### config.mk
export PLATFORM = asap7
export DESIGN_NAME = fetch_unit_flat
export DESIGN_NICKNAME = d
export VERILOG_FILES = /design/src/rtl/fetch_unit_pkg.sv /design/src/rtl/fetch_unit_if.sv /design/src/rtl/fetch_unit.sv /design/src/flat_wrapper.sv
export SDC_FILE = /design/constraint.sdc
export NUM_CORES = 1
export LEC_CHECK = 0
export ABC_AREA = 1
export BUFFER_PORTS_ARGS = -buffer_cell BUFx2_ASAP7_75t_R
export CORE_MARGIN = 1.5
export CORE_UTILIZATION = 48
export CORNER = BC
export CTS_BUF_LIST = BUFx4_ASAP7_75t_R
export DETAILED_ROUTE_END_ITERATION = 12
export PLACE_DENSITY = 0.79
export SYNTH_ARGS = -nofsm -noshare
export SYNTH_HDL_FRONTEND = slang
export SYNTH_SLANG_ARGS = --single-unit
### constraint.sdc
# times in ps, capacitances in fF
create_clock -name clk -period 170 [get_ports clk]
set_input_delay 51 -clock clk [delete_from_list [all_inputs] [get_ports clk]]
set_output_delay 51 -clock clk [all_outputs]
set_load 10 [all_outputs]
### src/rtl/fetch_unit_pkg.sv
// Shared definitions for the fetch stage: widths, opcode values and fetch state encoding.
package fetch_unit_pkg;

  localparam int ADDR_W  = 8;
  localparam int INSTR_W = 16;

  localparam logic [3:0]        OPC_HALT = 4'b1111;
  localparam logic [3:0]        OPC_NOP  = 4'b0000;
  localparam logic [ADDR_W-1:0] RESET_PC = 8'd0;

  typedef enum logic {
    FS_FETCH  = 1'b0,
    FS_HALTED = 1'b1
  } fetch_state_e;

  function automatic logic is_halt(input logic [INSTR_W-1:0] instr);
    return (instr[15:12] == OPC_HALT);
  endfunction

endpackage

### src/rtl/fetch_unit_if.sv
// Valid/ready channel carrying a fetched instruction and its address to decode.
interface fetch_unit_if;
  import fetch_unit_pkg::*;

  logic               out_valid;
  logic               out_ready;
  logic [INSTR_W-1:0] out_instr;
  logic [ADDR_W-1:0]  out_pc;

  modport master (output out_valid, output out_instr, output out_pc, input out_ready);
  modport slave  (input out_valid, input out_instr, input out_pc, output out_ready);
endinterface

### src/rtl/fetch_unit.sv
// Instruction fetch stage: owns the PC, addresses the combinational ROM and registers
// each word for decode. Fetch stops on HALT and restarts only on a branch redirect.
module fetch_unit
  import fetch_unit_pkg::*;
(
  input  logic               clk,
  input  logic               rst,
  output logic [ADDR_W-1:0]  imem_addr,
  input  logic [INSTR_W-1:0] imem_instr,
  input  logic               branch_valid,
  input  logic [ADDR_W-1:0]  branch_target,
  fetch_unit_if.master       dec,
  output logic               halted
);

  fetch_state_e       state_r;
  logic [ADDR_W-1:0]  pc_r;
  logic               valid_r;
  logic [INSTR_W-1:0] instr_r;
  logic [ADDR_W-1:0]  opc_r;
  logic               load_s;

  // A branch always suppresses the load so a HALT word under a redirect is never captured.
  always_comb begin
    load_s = (state_r == FS_FETCH) && (!valid_r || dec.out_ready) && !branch_valid;
  end

  // PC, output register and fetch FSM advance together.
  always_ff @(posedge clk or posedge rst) begin
    if (rst) begin
      state_r <= FS_FETCH;
      pc_r    <= RESET_PC;
      valid_r <= 1'b0;
      instr_r <= 16'h0000;
      opc_r   <= 8'd0;
    end else begin
      if (branch_valid) begin
        pc_r    <= branch_target;
        valid_r <= 1'b0;
        state_r <= FS_FETCH;
      end else if (load_s) begin
        instr_r <= imem_instr;
        opc_r   <= pc_r;
        valid_r <= 1'b1;
        if (is_halt(imem_instr)) begin
          state_r <= FS_HALTED;
        end else begin
          pc_r <= pc_r + 8'd1;
        end
      end else if (valid_r && dec.out_ready) begin
        valid_r <= 1'b0;
      end else begin
        valid_r <= valid_r;
      end
    end
  end

  assign imem_addr     = pc_r;
  assign dec.out_valid = valid_r;
  assign dec.out_instr = instr_r;
  assign dec.out_pc    = opc_r;
  assign halted        = (state_r == FS_HALTED);

endmodule
### src/flat_wrapper.sv
// flat-port wrapper written by rule: the top's interface ports become plain ports
module fetch_unit_flat import fetch_unit_pkg::*;
  (clk, rst, imem_addr, imem_instr, branch_valid, branch_target, halted, dec_out_valid, dec_out_instr, dec_out_pc, dec_out_ready);
  fetch_unit_if dec_i ();
  input  logic clk;
  input  logic rst;
  output logic [ADDR_W-1:0] imem_addr;
  input  logic [INSTR_W-1:0] imem_instr;
  input  logic branch_valid;
  input  logic [ADDR_W-1:0] branch_target;
  output logic halted;
  output wire logic [$bits(dec_i.out_valid)-1:0] dec_out_valid;
  output wire logic [$bits(dec_i.out_instr)-1:0] dec_out_instr;
  output wire logic [$bits(dec_i.out_pc)-1:0] dec_out_pc;
  input wire logic [$bits(dec_i.out_ready)-1:0] dec_out_ready;
  assign dec_out_valid = dec_i.out_valid;
  assign dec_out_instr = dec_i.out_instr;
  assign dec_out_pc = dec_i.out_pc;
  assign dec_i.out_ready = dec_out_ready;
  fetch_unit u_core (.clk(clk), .rst(rst), .imem_addr(imem_addr), .imem_instr(imem_instr), .branch_valid(branch_valid), .branch_target(branch_target), .dec(dec_i), .halted(halted));
endmodule
; Yosys cells after proc, flatten, opt, wreduce, memory -nomap -nowiden
; Cells that the tools add are included.
[op_classes]
add_sub_neg = 1
mul = 0
div_mod_pow = 0
n_lt_le_gt_ge = 0
n_eq_ne = 2
shift = 0
muxes = 9
n_bitwise = 2
reduce_logical = 12
[ops]
columns = op, n
row1 = $mux W8, 3
row2 = $add A8 B1 Y8 const B, 1
row3 = $mux W1, 6
row4 = $reduce_and A2 Y1, 3
row5 = $eq A4 B4 Y1 const B, 1
row6 = $reduce_bool A2 Y1, 2
row7 = $logic_and A1 B1 Y1, 3
row8 = $reduce_bool A3 Y1, 1
row9 = $logic_not A1 Y1, 2
row10 = $ne A2 B2 Y1 const B, 1
row11 = $not A1 Y1, 2
row12 = $logic_or A1 B1 Y1, 1
[totals]
ff_bits = 34
latch_bits = 0
mem_bits_rw = 0
mem_bits_ro = 0
out_inout_bits = 34
n_memories = 0

; Logic depth before layout (Yosys ltp)
; Gate-level depths: netlist of run 1.
[depth]
ltp_word = 6
ltp_mapped = 8

; Least setup slack after synthesis of run 1
; OpenSTA, ideal clock, no wires.
[synth_timing]
kind = register -> register
startpoint = register u_core.pc_r[2] (netlist: u_core.imem_addr[2])
endpoint = register u_core.pc_r[7] (netlist: u_core.imem_addr[7])
setup_time_ps = 15.2
arrival_time_ps = 163.2
slack_ps = -8.4
path_stages_with_launch = 7
path_buffers = 0
period_less_slack_ps = 178.4
cell_sequence = DFFASRHQNx1 INVx1 NAND2x1 NOR2x1 NAND2x1 NAND3x1 NAND2x1
[synth_via]
elab_chain_len = 4
[synth_rtl]
columns = element, line_no
row1 = from (decl), fetch_unit.sv:17  ; logic [ADDR_W-1:0] pc_r;
row2 = from (signal assigned), fetch_unit.sv:38  ; pc_r <= branch_target;
row3 = from (signal assigned), fetch_unit.sv:48  ; pc_r <= pc_r + 8'd1;
row4 = $add A8 B1 Y8, fetch_unit.sv:48
row5 = $mux W8, fetch_unit.sv:45  ; if (is_halt(imem_instr)) begin
row6 = $mux W8, fetch_unit.sv:41  ; end else if (load_s) begin
row7 = $mux W8, fetch_unit.sv:37  ; if (branch_valid) begin
; No other way between the ends. The select of a mux whose other input is x is not followed.
; A chain may end at the register's enable or synchronous reset.

; Worst setup path after layout of run 1
[layout_timing]
startpoint = register u_core.pc_r[0] (netlist: u_core.imem_addr[0])
endpoint = output port imem_addr[0]
[layout_rtl]
columns = element, line_no
row1 = to (decl), flat_wrapper.sv:7  ; output logic [ADDR_W-1:0] imem_addr;
; No word-level cell between the ends.

==> results of run 1 <==
[area by class of cell]
class                      count  area (um2)  share of cell area [%]
sequential                    34       12.89                   32.44
timing repair buffer         106       10.77                   27.12
multi-input combinational    108       10.47                   26.35
inverter                      39       1.866                   4.697
tap                           52       1.516                   3.817
tie                           34       1.487                   3.743
clock buffer                   6      0.6124                   1.541
clock inverter                 2      0.1166                  0.2936
[worst register-to-register path, stage delays in order, from the launching register on]
cell and delay [ps]:
DFFASRHQNx1 44, BUFx3 16, NOR2x1 14, NOR2x2 18, BUFx24 27, NOR2x1 25
AO21x1 14
[sequential cells by signal, indices dropped and copies added (netlist names)]
name and count:
u_core.dec.out_instr 16, u_core.dec.out_pc 8, u_core.dec.out_valid 1, u_core.halted 1
u_core.imem_addr 8
[cell usage after synthesis]
| cell | instances | area (um2) |
|---|---|---|
| NAND2x1 | 16 | 1.400 |
| NOR2x1 | 32 | 2.799 |
| BUFx6f | 1 | 0.1458 |
| INVx3 | 1 | 0.07290 |
| AO21x1 | 27 | 2.362 |
| XOR2x2 | 3 | 0.4811 |
| BUFx3 | 2 | 0.1750 |
| OA21x2 | 1 | 0.1021 |
| INVx1 | 37 | 1.618 |
| AO32x1 | 1 | 0.1166 |
| DFFASRHQNx1 | 34 | 12.89 |
| BUFx2 | 3 | 0.2187 |
| NOR2x2 | 1 | 0.1458 |
| AOI21x1 | 6 | 0.6998 |
| NAND3x1 | 4 | 0.6415 |
| NAND2x2 | 1 | 0.1458 |
| TIEHIx1 | 1 | 0.04374 |
| AND2x2 | 10 | 0.8748 |
| INVx4 | 1 | 0.08748 |
| OAI21x1 | 6 | 0.6998 |
[cell usage in the layout, fill, tap and decap left out]
cell type	n
BUFx3	50
DFFASRHQNx1	34
TIEHIx1	34
NOR2x1	32
INVx1	31
AO21x1	27
BUFx2	27
BUFx6f	25
NAND2x1	16
AND2x2	10
INVx2	8
AOI21x1	6
OAI21x1	6
BUFx4	6
NAND3x1	4
XOR2x2	3
BUFx4f	3
INVx4	1
NAND2x2	1
NOR2x2	1
OA21x2	1
AO32x1	1
INVx3	1
BUFx24	1
[logic make-up (layout without fill, tap and decap cells)]
family | after synthesis | after routing | synth area share, %
XOR/XNOR | 3 | 3 | 1.871
other | 1 | 34 | 0.1701
buffers and inverters | 45 | 153 | 9.014
AO/OA/AOI/OAI | 41 | 41 | 15.48
flip-flops | 34 | 34 | 50.11
AND/OR/NAND/NOR | 64 | 64 | 23.36
[path summary, 6_finish.rpt]
check                           slack, ps                        startpoint  cells after the start                                  end
worst max register to register       -0.3  u_core.dec.out_valid$_DFFE_PP0P_                      6  u_core.dec.out_instr[3]$_DFFE_PP0P_
worst min-delay path                   21                     imem_instr[8]                      2  u_core.dec.out_instr[8]$_DFFE_PP0P_
max in group asynchronous             117                               rst                      3     u_core.dec.out_pc[5]$_DFFE_PP0P_
worst min register to register         53  u_core.dec.out_pc[2]$_DFFE_PP0P_                      2     u_core.dec.out_pc[2]$_DFFE_PP0P_
min in group asynchronous              35                               rst                      3  u_core.dec.out_instr[4]$_DFFE_PP0P_
worst max-delay path                   -1   u_core.imem_addr[0]$_DFFE_PP0P_                      2                         imem_addr[0]
[layer usage]
metal,up-vias,GRT usage [%],part of all wire (%)
M1,810,-,-
M2,1102,13.63,38
M3,144,11.23,47
M4,39,2.530,8.8
M5,0,3.154,6.1
M6,0,0,0
M7,-,0,0
[power groups by stage]
stage	registers, mW	clock network, mW	logic (mW)
floorplan	0.350	0	0.340
global placement	0.349	0	0.444
detailed placement	0.349	0	0.445
CTS	0.337	0.192	0.524
global route	0.337	0.203	0.614
finish	0.335	0.190	0.596
[per-stage QoR]
| stage | setup TNS [ps] | util, % | std cells | hold WS (ps) | worst slack [ps] |
|---|---|---|---|---|---|
| final | -1.628 | 77.64 | 381 | 21.13 | -0.9603 |
| after global routing | -43.12 | 77.64 | 381 | 19.67 | -4.808 |
| after CTS | -2.097 | 72.34 | 362 | 21.07 | -1.062 |
| after detailed placement | 0 | 66.27 | 339 | 52.52 | 1.928 |
| after global placement | 0 | 66.27 | 339 | 52.24 | 3.349 |
| after floorplan | 0 | - | 221 | 43.84 | 1.067 |
[repair_timing]
action | in CTS | in global routing
pin swaps | 0 | 0
setup endpoints to repair | 34 | 34
resized for setup | 55 | 37
setup buffers | 15 | 19
==> flow_metrics.py, run 1 <==
metrics = {
    "critical_path": {
        "crit_type": "reg -> out",
        "critPathArrivalTime_ps": 120,
        "crit_chain": "INVx1 > BUFx6f",
        "critPathSlowestCell": "DFFASRHQNx1",
        "cp_num_buf_inv": 2,
        "crit_path_end_kind": "output port",
        "crit_family": "flip-flops",
        "cp-start-kind": "register",
        "required_ps": 119,
        "crit_path_max_fanout": 2,
        "slowest_delay_ps": 45,
    },
    "drt": {
        "vias": 2095,
        "dr.first_iter.drc_count": 49,
        "drtAntennaViolNets": 0,
        "dr.pass1.iters": 2,
        "wirelength_um": 558,
        "vias_per_cell": 5.499,
        "wl_per_cell_um": 1.465,
        "wl_m2_um": 212,
        "wl_m3_um": 260,
        "m4_length_um": 49,
        "drc": 0,
    },
    "clock_tree": {
        "cts_root_buf": "BUFx4",
        "h-tree-depth": 2,
        "cts_tree": "built",
        "cts_buffer_depth": 2,
        "numCtsBuffers": 5,
        "insertion_delay_ps": 41,
        "cts_sinks": 34,
        "path_clk_slew_ps": 16,
        "hold_buffers": 0,
    },
    "sta": {
        "slew_violations": 0,
        "hold_viol": 0,
        "relSlewSlack_pct": 77.11,
        "worst_slew_pin_slew_ps": 73.26,
        "fin_crit_ps": 171.0,
        "clock_skew_ps": 2.344,
        "setup_violations": 4,
        "rsz0062_at_grt": "yes",
        "setup_ws_ps": -0.9603,
        "fmax_mhz": 5849,
        "fin_crit_sh_pct": 100.6,
    },
    "synth": {
        "synthCells": 188,
        "synth_cell_types": 20,
        "syn-cell-area_um2": 25.72,
        "ys_seq_area_share_pct": 50.11,
        "postSynthAreaPerCell_um2": 0.1368,
        "ys_ff_latch": 34,
        "ys_warn_count": 1,
    },
    "power_and_ir_drop": {
        "p_leak_nw": 20.65,
        "intPower_uw": 654.0,
        "clkPwrFrac_pct": 17.0,
        "swShare_pct": 41.64,
        "seq_power_share_pct": 29.9,
        "share_comb_of_total_power_pct": 53.2,
        "total_power_mw": 1.121,
        "vdd_ir_drop_max_uv": 5291,
        "powerDensity_nw_per_um2": 28210,
        "power.switching_uw": 466.7,
    },
    "layout": {
        "design_area_um2": 39.73,
        "n_fill_cell": 256,
        "synthToLayoutAreaGrowth_pct": 54.48,
        "nets": 356,
        "drive_gt1_share_pct": 41.95,
        "n_antenna_cell": 0,
    },
    "run": {
        "drv_cap": 0,
    },
    "min_path": {
        "hold_path.class": "in -> reg",
    },
    "placement": {
        "gp_congestion": 0.4921,
        "io_buffers": 61,
        "place_area_um2": 33.91,
        "hpwl_um": 384.8,
    },
    "floorplan": {
        "io_pins": 62,
        "die_width_um": 10.32,
        "core_um2": 51.18,
        "start_util_pct": 50.26,
        "dieHeight_um": 10.32,
        "placement_rows": 26,
        "die_area_um2": 106.5,
    },
    "outcome": {
        "violations": "setup timing",
        "status": "finished with violations",
    },
    "grt": {
        "grt_overflow_total": 0,
        "grt_pass1_wl_um": 856,
        "track_usage_pct": 6.212,
        "grt_pass1_vias": 1792,
        "grt_max_degree": 50,
    },
}
(Power assumes the default switching activity.)
==> inputs of run 2 (changes only) <==
--- a/config.mk
+++ b/config.mk
@@ -7,12 +7,14 @@
 export LEC_CHECK = 0
 export ABC_AREA = 1
 export BUFFER_PORTS_ARGS = -buffer_cell BUFx2_ASAP7_75t_R
+export CAP_MARGIN = 30
 export CORE_MARGIN = 1.5
 export CORE_UTILIZATION = 48
 export CORNER = BC
 export CTS_BUF_LIST = BUFx4_ASAP7_75t_R
 export DETAILED_ROUTE_END_ITERATION = 12
 export PLACE_DENSITY = 0.79
+export SKIP_CTS_REPAIR_TIMING = 1
 export SYNTH_ARGS = -nofsm -noshare
 export SYNTH_HDL_FRONTEND = slang
 export SYNTH_SLANG_ARGS = --single-unit
==> constraint.sdc (replaced) <==
# times in ps, capacitances in fF
create_clock -name clk -period 135 [get_ports clk]
set_input_delay 40.5 -clock clk [delete_from_list [all_inputs] [get_ports clk]]
set_output_delay 40.5 -clock clk [all_outputs]
set_load 10 [all_outputs]
==> flow_metrics.py, run 2 (synthesis gave the netlist of run 1 again) <==
metrics = {
    "clock_tree": {
        "cts_sinks": 34,
        "insertion_delay_ps": 42,
        "cts_buffer_depth": 2,
        "path_clk_slew_ps": 17,
        "cts_root_buf": "BUFx4",
        "cts_tree": "built",
        "h-tree-depth": 2,
        "numCtsBuffers": 5,
    },
    "power_and_ir_drop": {
        "powerDensity_nw_per_um2": 34540,
        "total_power_mw": 1.552,
        "vdd_ir_drop_max_uv": 8421,
        "p_leak_nw": 25.49,
    },
    "critical_path": {
        "cp-startpoint": "u_core.imem_addr[0]$_DFFE_PP0P_",
        "critPathSlowestCell": "DFFASRHQNx1",
        "crit_path_end_kind": "output port",
        "r2r_cells": 7,
        "reg2reg_to": "u_core.dec.out_instr[3]$_DFFE_PP0P_",
        "worstReg2RegStart": "u_core.halted$_DFFE_PP0P_",
        "r2r_slack_ps": -29,
        "cp-start-kind": "register",
        "crit_type": "reg -> out",
        "crit_path_max_fanout": 4,
        "cp-endpoint": "imem_addr[0]",
        "crit_chain": "BUFx3 > INVx2 > BUFx6f",
        "required_ps": 95,
        "slowest_delay_ps": 45,
        "critPathArrivalTime_ps": 132,
    },
    "layout": {
        "nets": 376,
        "n_fill_cell": 163,
        "largest_register_ffs": 16,
        "final_common_cell": "BUFx3",
        "n_antenna_cell": 0,
        "multi_input_area_um2": 12.10,
        "synthToLayoutAreaGrowth_pct": 74.72,
        "area.sequential_um2": 12.89,
        "design_area_um2": 44.94,
        "final_core_util_pct": 87.81,
        "drive_gt1_share_pct": 53.58,
        "final_cell_mix": "BUFx3, BUFx6f, DFFASRHQNx1, TIEHIx1, INVx1",
    },
    "grt": {
        "grt_pass1_vias": 1735,
        "grt_max_degree": 50,
        "grt_pass1_wl_um": 837,
        "track_usage_pct": 6.074,
        "grt_overflow_total": 0,
    },
    "floorplan": {
        "placement_rows": 26,
        "die_width_um": 10.32,
        "core_um2": 51.18,
        "start_util_pct": 50.26,
        "die_area_um2": 106.5,
        "dieHeight_um": 10.32,
        "io_pins": 62,
    },
    "sta": {
        "slew_violations": 0,
        "hold_viol": 0,
        "worst_slew_pin_slew_ps": 54.48,
        "fin_crit_ps": 172.8,
        "hold_ws_ps": 7.740,
        "clock_skew_ps": 3.277,
        "setup_violations": 67,
        "rsz0062_at_grt": "yes",
        "fmax_mhz": 5789,
        "relSlewSlack_pct": 82.98,
        "fin_crit_sh_pct": 128.0,
        "setup_ws_ps": -37.75,
    },
    "placement": {
        "gp_congestion": 0.4884,
        "io_buffers": 61,
        "hpwl_um": 416.7,
        "place_area_um2": 35.31,
        "place_ws_ps": -23.30,
    },
    "drt": {
        "dr.pass1.iters": 3,
        "vias_per_cell": 5.688,
        "drtAntennaViolNets": 0,
        "dr.first_iter.drc_count": 31,
        "wirelength_um": 753,
        "m4_length_um": 92,
        "wl_per_cell_um": 1.878,
        "wl_m3_um": 387,
        "vias": 2281,
        "drc": 0,
        "wl_m2_um": 245,
    },
    "outcome": {
        "violations": "setup timing",
        "status": "finished with violations",
    },
    "run": {
        "drv_cap": 0,
    },
    "min_path": {
        "hold_path.class": "in -> async",
    },
}
[run 2: layer usage]
layer | GRT usage, % | part of all wire [%]
M2 | 14.33 | 33
M3 | 10.15 | 51
M4 | 2.790 | 12
M5 | 2.731 | 3.7
M6 | 0 | 0
M7 | 0 | 0
[run 2: worst min-delay path by stage]
stage,startpoint,cells after the start,slack (ps),to
global route,rst,2,8,u_core.dec.out_instr[5]$_DFFE_PP0P_
CTS,rst,2,8,u_core.dec.out_instr[3]$_DFFE_PP0P_
detailed placement,rst,2,50,u_core.dec.out_instr[5]$_DFFE_PP0P_
global placement,rst,2,51,u_core.dec.out_instr[5]$_DFFE_PP0P_
floorplan,imem_instr[0],1,43,u_core.dec.out_instr[0]$_DFFE_PP0P_
finish,rst,2,8,u_core.dec.out_instr[5]$_DFFE_PP0P_
[run 2: critical path, delay by kind of cell, from the launching register on]
kind / cells / cell delay (ps)
DFF: 1 / 45
buffers and inverters: 3 / 44
[run 2: area by class of cell]
class                           count  area share, %
Sequential cell                    34          28.68
Clock buffer                        6          1.363
Timing Repair Buffer              126          31.70
Tie cell                           34          3.310
Inverter                           39          4.380
Multi-Input combinational cell    108          26.93
Tap cell                           52          3.374
Clock inverter                      2         0.2596
[run 2: per-stage QoR]
stage | setup TNS [ps] | cells
6_report | -1661 | 401
5_1_grt | -1906 | 401
4_1_cts | -1529 | 360
3_5_place_dp | -683.7 | 352
3_3_place_gp | -659.5 | 352
2_1_floorplan | -438.7 | 221
[run 2: where the power goes]
part | internal [mW] | total, mW | switching [mW]
clock | 0.111 | 0.244 | 0.134
sequential | 0.383 | 0.434 | 0.0514
combinational | 0.406 | 0.873 | 0.467
total | 0.900 | 1.55 | 0.652
